## config.mk

```make
export PLATFORM = ihp-sg13g2
export DESIGN_NAME = ex_mem_stage
export DESIGN_NICKNAME = d
export VERILOG_FILES = /design/src/rtl/cpu_pipe_pkg.sv /design/src/rtl/pipe_skid_buf.sv /design/src/rtl/ex_mem_stage.sv
export SDC_FILE = /design/constraint.sdc
export NUM_CORES = 1
export LEC_CHECK = 0
export BUFFER_PORTS_ARGS = -buffer_cell sg13g2_buf_1
export CAP_MARGIN = 20
export CORE_ASPECT_RATIO = 1.5
export CORE_MARGIN = 24
export CORE_UTILIZATION = 40
export CTS_BUF_LIST = sg13g2_buf_4
export CTS_CLUSTER_SIZE = 6
export DETAILED_ROUTE_END_ITERATION = 6
export GPL_ROUTABILITY_DRIVEN = 0
export PLACE_DENSITY_LB_ADDON = 0.15
export SKIP_CTS_REPAIR_TIMING = 1
export SLEW_MARGIN = 20
export SYNTH_ARGS = -nofsm -noshare
export SYNTH_HDL_FRONTEND = slang
export SYNTH_HIERARCHICAL = 1
export SYNTH_SLANG_ARGS = --single-unit
export TNS_END_PERCENT = 50
```

## constraint.sdc

```tcl
create_clock -name clk_i -period 0.95 [get_ports clk_i]
set_input_delay 0.095 -clock clk_i [delete_from_list [all_inputs] [get_ports clk_i]]
set_output_delay 0.095 -clock clk_i [all_outputs]
set_load 0.01 [all_outputs]
```

## src/rtl/cpu_pipe_pkg.sv

```systemverilog
// Shared widths, control-bit positions and the EX/MEM payload layout for the CPU pipeline.
package cpu_pipe_pkg;

  localparam int DATA_W = 32;
  localparam int REG_AW = 5;
  localparam int WB_W   = 2;
  localparam int M_W    = 2;

  localparam int WB_REGWRITE = 0;
  localparam int M_MEMREAD   = 0;
  localparam int M_MEMWRITE  = 1;

  // Field order matches the concatenation used inside ex_mem_stage.
  typedef struct packed {
    logic [WB_W-1:0]   wb;
    logic [M_W-1:0]    m;
    logic [DATA_W-1:0] alu;
    logic [DATA_W-1:0] store;
    logic [REG_AW-1:0] rd;
  } ex_mem_payload_t;

endpackage

```

## src/rtl/pipe_skid_buf.sv

```systemverilog
// Generic two-slot skid buffer: an output slot plus one skid slot, with a synchronous flush.
//
// Handshake: a beat moves on a rising edge when valid and ready are both high in the
// preceding cycle. in_ready_o is a register output (!skid_valid) and has no
// combinational path from out_ready_i. Once out_valid_o is high, out_data_o stays
// stable until the beat is taken.
module pipe_skid_buf #(
  parameter int PAYLOAD_W = 8
) (
  input  logic                 clk_i,
  input  logic                 rst_i,
  input  logic                 flush_i,
  input  logic                 in_valid_i,
  output logic                 in_ready_o,
  input  logic [PAYLOAD_W-1:0] in_data_i,
  output logic                 out_valid_o,
  input  logic                 out_ready_i,
  output logic [PAYLOAD_W-1:0] out_data_o
);

  logic                 out_valid_q;
  logic                 skid_valid_q;
  logic [PAYLOAD_W-1:0] out_data_q;
  logic [PAYLOAD_W-1:0] skid_data_q;
  logic                 accept;
  logic                 drain;

  assign in_ready_o  = !skid_valid_q;
  assign accept      = in_valid_i && in_ready_o;
  assign drain       = out_valid_q && out_ready_i;
  assign out_valid_o = out_valid_q;
  assign out_data_o  = out_data_q;

  always_ff @(posedge clk_i or negedge rst_i) begin
    if (!rst_i) begin
      out_valid_q  <= 1'b0;
      skid_valid_q <= 1'b0;
      out_data_q   <= '0;
      skid_data_q  <= '0;
    end else if (flush_i) begin
      // Flush wins over accept and drain; payload registers are left as they are.
      out_valid_q  <= 1'b0;
      skid_valid_q <= 1'b0;
    end else if (!out_valid_q) begin
      if (accept) begin
        out_valid_q <= 1'b1;
        out_data_q  <= in_data_i;
      end
    end else if (drain) begin
      if (skid_valid_q) begin
        // in_ready_o is low while the skid is full, so no accept can race this move.
        out_data_q   <= skid_data_q;
        skid_valid_q <= 1'b0;
      end else if (accept) begin
        out_data_q <= in_data_i;
      end else begin
        out_valid_q <= 1'b0;
      end
    end else if (accept) begin
      skid_valid_q <= 1'b1;
      skid_data_q  <= in_data_i;
    end
  end

endmodule

```

## src/rtl/ex_mem_stage.sv

```systemverilog
// EX/MEM pipeline register with valid/ready skid buffering, flush, bubble gating of the
// MEM/WB controls, and the MEM-stage destination register export for forwarding.
module ex_mem_stage
  import cpu_pipe_pkg::*;
#(
  parameter int DATA_W = cpu_pipe_pkg::DATA_W,
  parameter int REG_AW = cpu_pipe_pkg::REG_AW,
  parameter int WB_W   = cpu_pipe_pkg::WB_W,
  parameter int M_W    = cpu_pipe_pkg::M_W
) (
  input  logic              clk_i,
  input  logic              rst_i,
  input  logic              flush_i,
  input  logic              in_valid_i,
  output logic              in_ready_o,
  input  logic [WB_W-1:0]   WB_i,
  input  logic [M_W-1:0]    M_i,
  input  logic [DATA_W-1:0] ALUResult_i,
  input  logic [DATA_W-1:0] store_data_i,
  input  logic [REG_AW-1:0] rd_i,
  output logic              out_valid_o,
  input  logic              out_ready_i,
  output logic [WB_W-1:0]   WB_o,
  output logic              MemRead_o,
  output logic              MemWrite_o,
  output logic [DATA_W-1:0] Address_o,
  output logic [DATA_W-1:0] Write_data_o,
  output logic [REG_AW-1:0] rd_o,
  output logic [REG_AW-1:0] fwd_rd_o
);

  localparam int PAYLOAD_W = WB_W + M_W + 2 * DATA_W + REG_AW;

  logic [PAYLOAD_W-1:0] in_payload;
  logic [PAYLOAD_W-1:0] out_payload;
  logic                 out_valid;
  logic [WB_W-1:0]      wb_q;
  logic [M_W-1:0]       m_q;
  logic [DATA_W-1:0]    alu_q;
  logic [DATA_W-1:0]    store_q;
  logic [REG_AW-1:0]    rd_q;

  assign in_payload = {WB_i, M_i, ALUResult_i, store_data_i, rd_i};

  pipe_skid_buf #(
    .PAYLOAD_W (PAYLOAD_W)
  ) u_skid (
    .clk_i       (clk_i),
    .rst_i       (rst_i),
    .flush_i     (flush_i),
    .in_valid_i  (in_valid_i),
    .in_ready_o  (in_ready_o),
    .in_data_i   (in_payload),
    .out_valid_o (out_valid),
    .out_ready_i (out_ready_i),
    .out_data_o  (out_payload)
  );

  assign {wb_q, m_q, alu_q, store_q, rd_q} = out_payload;

  // Controls are gated so a bubble or flushed slot can never write memory or the register file.
  assign out_valid_o  = out_valid;
  assign WB_o         = out_valid ? wb_q : '0;
  assign MemRead_o    = m_q[M_MEMREAD] & out_valid;
  assign MemWrite_o   = m_q[M_MEMWRITE] & out_valid;
  assign Address_o    = alu_q;
  assign Write_data_o = store_q;
  assign rd_o         = rd_q;
  assign fwd_rd_o     = (out_valid && wb_q[WB_REGWRITE]) ? rd_q : '0;

endmodule
```

# After elaboration in Yosys (flattened, before gate mapping)
# Cells that the tools add are included.
# word_totals
reg_bits,148
# classes
n_eq_ne,1
muxes,15
n_bitwise,4
n_reduce_logical,9
# op_table
operator,n
$mux 73,4
$mux 1,9
$mux 5,1
$reduce_and 2->1,2
$reduce_and 4->1,1
$logic_and 1x1->1,3
$reduce_bool 3->1,1
$and 1x1->1,2
$mux 2,1
$ne 2x2->1 const B,1
$not 1->1,2
$reduce_bool 2->1,1
$logic_not 1->1,1

# Depth between registers and ports, before layout
# Gate-level depths: netlist of run 1.
# logic_depth
word_depth,7
ltp_mapped,7
depth_no_buf,3

# Hierarchy
# The synthesis of run 1 kept the hierarchy.
# modules_own_cells
mod,instances,cells_each,area_per_inst_um2,seq_area_each_um2
pipe_skid_buf,1,576,12210.0,7250.3
ex_mem_stage,1,9,99.8,0.0

# Worst setup path before layout of run 1
# OpenSTA, ideal clock, no wires.
# synth_path
kind,flip-flop to flip-flop
startpoint,"register u_skid.out_valid_q, in the netlist u_skid/out_valid_o"
endpoint,register u_skid.skid_data_q[10]
setup_time_ns,0.122
t_arrival_ns,0.960
path_slack_ns,-0.132
path_stages_with_launch,7
path_buffers,3
period_less_slack_ns,1.082
cell_sequence,dfrbpq_1 > buf_2 > nand2b_1 > nor3_2 > buf_8 > buf_16 > mux2_1
# synth_between
elab_chain_cells,3
# synth_rtl
element,line,source
start: declaration,pipe_skid_buf.sv:21,logic out_valid_q;
start signal: assignment,pipe_skid_buf.sv:36,out_valid_q <= 1'b0;
start signal: assignment,pipe_skid_buf.sv:42,out_valid_q <= 1'b0;
start signal: assignment,pipe_skid_buf.sv:46,out_valid_q <= 1'b1;
$logic_and 1x1->1,pipe_skid_buf.sv:30,assign drain = out_valid_q && out_ready_i;
$not 1->1 (no source line),n/a,
$reduce_and 4->1 (no source line) (*),n/a,
end signal: assignment,pipe_skid_buf.sv:61,skid_data_q <= in_data_i;
end: declaration,pipe_skid_buf.sv:24,logic [PAYLOAD_W-1:0] skid_data_q;
# Mark *: on every way between the ends. The rest lies on a longest branch, timed or not.
# A chain may end at the register's enable or synchronous reset.

# Worst setup path in the final report of run 1
# layout_path
startpoint,"register u_skid.out_valid_q, in the netlist u_skid/out_valid_o"
endpoint,register u_skid.skid_data_q[42]
# The elaborated chain is that of the path after synthesis.

==> flow_summary.toml, run 1 <==
[run_status]
status = "finished with violations"
violations = "max-fanout violations, negative setup slack"

[synth]
yosysMostFrequentCell = "dfrbpq_1"
seq_area_frac_synth_pct = 58.9
yosys-top-cells-count = "dfrbpq_1, inv_1, mux2_1, nand3b_1, o21ai_1"
yosysUniqueCellTypes = 19
syn_area_um2 = 12300
yosys.area_share.simple_pct = 8.86
synth_top_area_cell = "dfrbpq_1"
synth_top_cell_area_share_pct = 58.9
synth_comb_area_leader = "compound AO/OA/AOI/OAI gates"
synth-seq-cells = 148
synthCells = 585
synth_warnings = 4
synthTopCellsByArea = "dfrbpq_1, mux2_1, nand3b_1, a22oi_1, o21ai_1"
synth_compound_area_share_pct = 12.1
synthXorXnorAreaFrac_pct = 0
synth.avg_cell_area_um2 = 21.0
synth.mux.area_fraction_pct = 10.9
yosys_most_used_dff = "dfrbpq_1"
syn_nets = 663

[place]
post_dp_cell_area_um2 = 14200
hpwl_um = 22000
place_ws_ns = -0.131
portBuffers = 157

[timing]
skew_ns = 0.00897
hold_slack_ns = 0.0244
rsz0062_at_grt = "true"
min_period_ns = 1.11
hold_violations = 0
max_slew_margin_pct = 89.2
tns_ns = -17.94
slew_viol_final = 0
fmax_mhz = 901
min_period_over_period_pct = 117
tightest_slew_ns = 0.271
drv_fanout = 1
worst_slack_ns = -0.160
setup_violations = 156

[routing]
detail-route-antenna-nets = 0
dr.first_iter.drc_count = 330
drtPass1Iterations = 4
wire_per_inst_um = 29.8
metal3_length_um = 12500
wl_metal4_um = 436
drc_errors = 0
wl_metal2_um = 15600
wl_um = 28500
num_vias = 5689
via_per_inst = 5.93

[setup_path]
reg2reg_from = "u_skid/out_valid_o"
path_class = "reg -> reg"
end_kind = "flop"
worst-r2r-setup-slack_ns = -0.16
endpoint = "u_skid/skid_data_q[42]"
crit_start = "u_skid/out_valid_o"
crit_arrival_ns = 1.37
crit_path_max_fanout = 6
r2r-end = "u_skid/skid_data_q[42]"
reg2reg_depth = 6
startpoint_type = "flop"
required_ns = 1.21

[die]
die_w_um = 191
core_um2 = 30300
row_count = 56
io_pins = 158
fp.dieH_um = 263
start_util_pct = 40.7
die_area_um2 = 50300
taps = 0

[finish]
drive_gt1_share_pct = 16.4
syn_to_final_growth_pct = 35.8
antenna_cells = 0
fill_cells = 1635
nets = 1027
fin_area_um2 = 16700

[cts]
cts_max_level = 5
numCtsBuffers = 49
clk_path_buf_depth = 3
cts-root-buf = "buf_4"
clk_latency_ns = 0.38
clock_sinks = 148
clk_pin_slew_ns = 0.04
cts_tree = "built"

[global_routing]
grt_max_degree = 17
groute.usage.overall_pct = 7.52
grt_pass1_vias = 5891
antenna_found_initial = 0
grt_pass1_wl_um = 42400
grt_overflow = 0

[power_and_ir_drop]
power_density_nw_per_um2 = 1010
combPwrFrac_pct = 16.2
internal-power_mw = 13.7
p_seq_share_pct = 62.9
power_leakage_nw = 978
power.total_mw = 16.9
switchingPower_mw = 3.21
p_sw_share_pct = 19.0
pwr-share-clk_pct = 21.0
vdd_ir_drop_max_mv = 15.4

[hold_path]
hp-class = "in -> async"

[run]
cap_violations = 0
-- cells by family (layout without fill, tap and decap cells) --
family / after synthesis / count (layout)
DFF: 148 / 148
muxes: 74 / 74
buffers and inverters: 126 / 500
and+or+nand+nor: 88 / 88
AOI/OAI and AO/OA: 149 / 149
-- final cells by class --
type                    count  area [um2]  share of cell area [%]
multi-input cells         311        3940                    23.5
clock inverters            12        65.3                   0.391
inverters                  75         410                    2.45
repair buffers            364        4350                    26.0
flip-flops and latches    148        7250                    43.4
clock buffers              49         711                    4.25
-- worst max-delay path, cell delays in order, from the launching register on --
cell and delay [ns]:
dfrbpq_2 0.21, buf_1 0.09, nand2b_2 0.09, nor3_2 0.18
buf_8 0.16, buf_2 0.10, mux2_1 0.17
-- sequential cells by signal, indices dropped and copies added (netlist names) --
name                 cells
u_skid/out_valid_o       1
u_skid/skid_valid_q      1
u_skid/out_data_o       73
u_skid/skid_data_q      73
-- worst min path at each step --
stage                     startpoint                      to  slack, ns  depth (start not counted)
2_1_floorplan                flush_i      u_skid/out_valid_o       0.15                          1
3_3_place_gp   u_skid/out_data_o[66]   u_skid/out_data_o[66]       0.28                          2
3_5_place_dp   u_skid/out_data_o[48]   u_skid/out_data_o[48]       0.29                          2
4_1_cts              ALUResult_i[22]  u_skid/skid_data_q[59]      -0.10                          2
5_1_grt                        rst_i   u_skid/out_data_o[39]      0.009                          2
6_report                       rst_i   u_skid/out_data_o[39]       0.02                          2
-- power by group through the flow --
stage	sequential, mW	combinational (mW)	clock (mW)
after global placement	10.7	2.37	0
after CTS	10.6	2.44	3.62
final	10.6	2.73	3.55
after floorplan	10.7	1.34	0
after global routing	10.7	2.99	3.90
after detailed placement	10.7	2.42	0
-- stage by stage --
step	std cells	util (%)
after floorplan	585	-
after global placement	814	46.9
after detailed placement	814	46.9
after CTS	875	49.4
after global routing	959	55.2
final	959	55.2
-- placed cells by master, fill, tap and decap left out, drive strengths merged --
cell	count
a21oi	1
a221oi	1
a22oi	73
and2	4
and3	5
buf	338
dfrbpq	148
dlygate4sd3	75
inv	87
mux2	74
nand2	1
nand2b	2
nand3b	74
nor2b	1
nor3	1
o21ai	74
-- metal layers --
| metal | GRT usage, % | vias to the layer above | share of wire (%) |
|---|---|---|---|
| Metal2 | 18.9 | 2685 | 55 |
| Metal4 | 0.141 | 0 | 1.5 |
| Metal1 | - | 2933 | - |
| Metal5 | 0 | - | 0 |
| Metal3 | 11.8 | 71 | 44 |
No activity file was read; power rests on OpenSTA's default activity.
==> run 2: changes to the inputs <==
--- a/config.mk
+++ b/config.mk
@@ -9,11 +9,12 @@
 export CAP_MARGIN = 20
 export CORE_ASPECT_RATIO = 1.5
 export CORE_MARGIN = 24
-export CORE_UTILIZATION = 40
+export CORE_UTILIZATION = 30
 export CTS_BUF_LIST = sg13g2_buf_4
 export CTS_CLUSTER_SIZE = 6
 export DETAILED_ROUTE_END_ITERATION = 6
 export GPL_ROUTABILITY_DRIVEN = 0
+export GPL_TIMING_DRIVEN = 1
 export PLACE_DENSITY_LB_ADDON = 0.15
 export SKIP_CTS_REPAIR_TIMING = 1
 export SLEW_MARGIN = 20
==> flow_summary.toml, run 2 (same netlist as run 1, synthesis figures left out) <==
[hold_path]
hp-class = "in -> reg"
min_from = "in_valid_i"

[cts]
clk_path_buf_depth = 3
numCtsBuffers = 49
cts_tree = "built"
clock_sinks = 148
cts_max_level = 5
cts-root-buf = "buf_4"
clk_pin_slew_ns = 0.04
clk_latency_ns = 0.41

[finish]
fill_cells = 2381
layout_common_cells = "buf_1, dfrbpq_1, inv_1"
final_common_cell = "buf_1"
drive_gt1_share_pct = 16.0
fin_area_um2 = 17500
antenna_cells = 0
fin_cells = 979
syn_to_final_growth_pct = 42.1
nets = 1047

[routing]
drtPass1Iterations = 4
wire_per_inst_um = 30.6
wl_metal2_um = 16300
wl_um = 30000
via_per_inst = 5.95
dr.first_iter.drc_count = 291
metal3_length_um = 13300
num_vias = 5822
wl_metal4_um = 468
detail-route-antenna-nets = 0
drc_errors = 0

[timing]
tightest_slew_ns = 0.256
min_period_ns = 1.16
fmax_mhz = 860
skew_ns = 0.0103
worst_slack_ns = -0.212
min_period_over_period_pct = 122
max_slew_margin_pct = 89.8
drv_fanout = 1
rsz0062_at_grt = "true"
slew_viol_final = 0
hold_violations = 0
setup_violations = 157

[die]
die_area_um2 = 63200
fp.dieH_um = 296
taps = 0
core_um2 = 39900
die_w_um = 213
start_util_pct = 30.8
io_pins = 158
row_count = 64

[run]
cap_violations = 0

[global_routing]
grt_overflow = 0
grt_pass1_wl_um = 43400
grt_pass1_vias = 5882
groute.usage.overall_pct = 6.14
grt_max_degree = 17
antenna_found_initial = 0

[place]
post_dp_cell_area_um2 = 14500
placedCellCount = 815
portBuffers = 157
hpwl_um = 22700

[setup_path]
reg2reg_from = "u_skid/out_valid_o"
crit_path_top_delay_cell = "dfrbpq_2"
slowest_delay_ns = 0.21
cp_cell_sequence = "buf_8, buf_16, buf_16, buf_16, and2_1, buf_2"
required_ns = 0.85
path_class = "reg -> out"
cpMostUsedCell = "buf_16"
end_kind = "primary output"
startpoint_type = "flop"
crit_family = "buffers and inverters"
crit_arrival_ns = 1.07
crit_start = "u_skid/out_valid_o"
critPathBufInv = 5
crit_path_max_fanout = 6

[run_status]
violations = "max-fanout violations, negative setup slack"
status = "finished with violations"

[power_and_ir_drop]
power_leakage_nw = 1550
power.total_mw = 17.1
power_density_nw_per_um2 = 978
vdd_ir_drop_max_mv = 7.76
run 2: final cells by class:
class	count	area, um2	area share (%)
clock buffer	49	711	4.06
inverter	75	421	2.41
multi-input combinational	311	3930	22.5
clock inverter	12	65.3	0.373
sequential	148	7250	41.5
timing repair buffer	384	5110	29.2
run 2: where the power goes:
part | internal, mW | switching (mW)
logic | 1.79 | 1.15
clock network | 1.92 | 1.63
registers | 10.2 | 0.453
run 2: through the flow:
step                setup TNS [ns]  setup slack [ns]  util [%]  hold WS (ns)
finish                      -14.67            -0.212      43.8         0.104
global route                -21.70            -0.300      43.8        0.0933
floorplan                    -4.26           -0.0609         -         0.148
global placement             -8.94            -0.104      36.3         0.278
detailed placement          -10.21            -0.172      36.4         0.278
CTS                         -16.71            -0.420      38.3        -0.135
run 2: per-layer routing:
| layer | GRT usage [%] | up-vias | share of wire [%] |
|---|---|---|---|
| Metal1 | - | 2972 | - |
| Metal5 | 0 | - | 0.080 |
| Metal3 | 9.82 | 98 | 44 |
| Metal4 | 0 | 4 | 1.6 |
| Metal2 | 15.3 | 2748 | 54 |
run 2: final timing paths:
check / depth (start not counted) / slack (ns) / end
max in group asynchronous: 6 / 0.14 / u_skid/skid_data_q[62]
hold / removal: 5 / 0.10 / u_skid/out_valid_o
min in group asynchronous: 3 / 0.33 / u_skid/out_data_o[3]
setup reg to reg: 8 / -0.13 / u_skid/out_data_o[33]
hold reg to reg: 2 / 0.30 / u_skid/out_data_o[48]
setup / recovery: 6 / -0.21 / WB_o[1]
run 2: worst register-to-register path: stages (launching register included):
cell and delay (ns):
dfrbpq_2 0.21, buf_1 0.07, nand2b_1 0.06, buf_1 0.09
nand3b_1 0.12, buf_8 0.13, buf_16 0.10, buf_16 0.08
a22oi_1 0.08
==> run 3: changes to the inputs <==
--- a/config.mk
+++ b/config.mk
@@ -16,10 +16,10 @@
 export GPL_ROUTABILITY_DRIVEN = 0
 export GPL_TIMING_DRIVEN = 1
 export PLACE_DENSITY_LB_ADDON = 0.15
+export RECOVER_POWER = 50
 export SKIP_CTS_REPAIR_TIMING = 1
 export SLEW_MARGIN = 20
 export SYNTH_ARGS = -nofsm -noshare
 export SYNTH_HDL_FRONTEND = slang
-export SYNTH_HIERARCHICAL = 1
 export SYNTH_SLANG_ARGS = --single-unit
 export TNS_END_PERCENT = 50
==> flow_summary.toml, run 3 <==
[place]
portBuffers = 157
hpwl_um = 23100
placedCellCount = 818
post_dp_cell_area_um2 = 14300

[setup_path]
critPathBufInv = 2
reg2reg_from = "u_skid.out_valid_o"
startpoint_type = "flop"
path_class = "reg -> out"
worst-r2r-setup-slack_ns = -0.14
r2r-end = "u_skid.skid_data_q[50]"
reg2reg_depth = 7
crit_start = "u_skid.out_valid_o"
endpoint = "fwd_rd_o[1]"
crit_arrival_ns = 1.04
end_kind = "primary output"
slowest_delay_ns = 0.22
cp.depth = 4
required_ns = 0.85
crit_family = "simple AND/OR/NAND/NOR gates"
cp_cell_sequence = "buf_8, and2_2, and2_1, buf_2"
crit_path_top_delay_cell = "dfrbpq_2"
crit_path_max_fanout = 6

[timing]
max_slew_margin_pct = 89.6
skew_ns = 0.00968
min_period_over_period_pct = 119
rsz0062_at_grt = "true"
fmax_mhz = 884
tightest_slew_ns = 0.261
min_period_ns = 1.13
worst_slack_ns = -0.181
setup_violations = 150
drv_fanout = 1
hold_violations = 0
slew_viol_final = 0
tns_ns = -14.49

[run]
cap_violations = 0

[power_and_ir_drop]
power_leakage_nw = 1690
vdd_ir_drop_max_mv = 16.2
p_sw_share_pct = 19.2
switchingPower_mw = 3.27
power_density_nw_per_um2 = 999
internal-power_mw = 13.8
p_seq_share_pct = 62.3
pwr-share-clk_pct = 21.1
combPwrFrac_pct = 16.6

[global_routing]
antenna_found_initial = 0
grt_pass1_wl_um = 44200
grt_pass1_vias = 5945
groute.usage.overall_pct = 6.05
grt_max_degree = 17
grt_overflow = 0

[die]
core_um2 = 42000
die_w_um = 217
io_pins = 158
taps = 0
fp.dieH_um = 301
row_count = 66
die_area_um2 = 65200
start_util_pct = 30.4

[cts]
cts-root-buf = "buf_4"
numCtsBuffers = 49
clk_latency_ns = 0.40
cts_tree = "built"
clock_sinks = 148
clk_path_buf_depth = 3
clk_pin_slew_ns = 0.05
cts_max_level = 5

[synth]
yosys-top-cells-count = "dfrbpq_1, buf_1, inv_1"
synth.avg_cell_area_um2 = 19.5
synthXorXnorAreaFrac_pct = 0
synth-seq-cells = 148
yosys.area_share.simple_pct = 8.38
synth_top_cell_area_share_pct = 56.7
synth.mux.area_fraction_pct = 10.5
synth_warnings = 1
syn_nets = 733
yosys_most_used_dff = "dfrbpq_1"
synth_comb_area_leader = "buffers and inverters"
synth_compound_area_share_pct = 11.6
yosysUniqueCellTypes = 18
synthCells = 655
synth_top_area_cell = "dfrbpq_1"
synthTopCellsByArea = "dfrbpq_1, mux2_1, nand3b_1, a22oi_1, o21ai_1"
yosysMostFrequentCell = "dfrbpq_1"
seq_area_frac_synth_pct = 56.7
syn_area_um2 = 12800

[finish]
antenna_cells = 0
final_common_cell = "buf_1"
fin_cells = 972
nets = 1039
layout_common_cells = "buf_1, dfrbpq_1, inv_1"
fin_area_um2 = 17100
drive_gt1_share_pct = 14.4
syn_to_final_growth_pct = 33.4

[routing]
detail-route-antenna-nets = 0
drc_errors = 0
drtPass1Iterations = 4
wl_um = 30200
dr.first_iter.drc_count = 236
num_vias = 5682
wire_per_inst_um = 31.0
via_per_inst = 5.85

[hold_path]
hp-class = "in -> async"

[run_status]
violations = "max-fanout violations, negative setup slack"
status = "finished with violations"
run 3: cells by family (layout without fill, tap and decap cells):
kind of cell,count (synthesis),in the layout
flip-flops,148,148
buffers and inverters,196,513
AO/OA/AOI/OAI,149,149
AND/OR/NAND/NOR,88,88
multiplexers,74,74
run 3: power by group through the flow:
stage               registers [mW]  clock network (mW)  logic [mW]
finish                        10.6                3.60        2.82
floorplan                     10.5                   0        1.70
detailed placement            10.7                   0        2.46
global placement              10.7                   0        2.43
global route                  10.7                4.01        3.09
CTS                           10.6                3.69        2.48
run 3: area by class of cell:
cell class	instances	area, um2
Clock buffer	49	711
Clock inverter	13	70.8
Multi-Input combinational cell	311	3910
Inverter	75	408
Timing Repair Buffer	376	4720
Fill cell	2580	25000
Sequential cell	148	7250
run 3: worst min-delay path by stage:
stage	start	end	slack, ns	depth (start not counted)
final	rst_i	u_skid.skid_data_q[57]	0.18	2
after global routing	rst_i	u_skid.skid_data_q[57]	0.16	2
after CTS	out_ready_i	u_skid.skid_valid_q	-0.15	2
after detailed placement	u_skid.out_data_o[57]	u_skid.out_data_o[57]	0.29	2
after global placement	u_skid.out_data_o[71]	u_skid.out_data_o[71]	0.27	2
after floorplan	flush_i	u_skid.out_valid_o	0.15	1
run 3: routing by layer:
metal	routed length [um]	track usage (%)	vias to the layer above
Metal4	309	0	0
Metal3	13600	9.87	63
Metal2	16300	14.9	2673
Metal1	-	-	2946
Metal5	0	0	-
run 3: stage by stage:
step | util (%) | hold WS (ns) | power [mW] | worst slack (ns)
after floorplan | - | 0.148 | 12.2 | -0.0409
after global placement | 33.9 | 0.275 | 13.1 | -0.137
after detailed placement | 33.9 | 0.285 | 13.2 | -0.195
after CTS | 35.8 | -0.149 | 16.8 | -0.363
after global routing | 40.6 | 0.164 | 17.8 | -0.295
final | 40.6 | 0.183 | 17.1 | -0.181
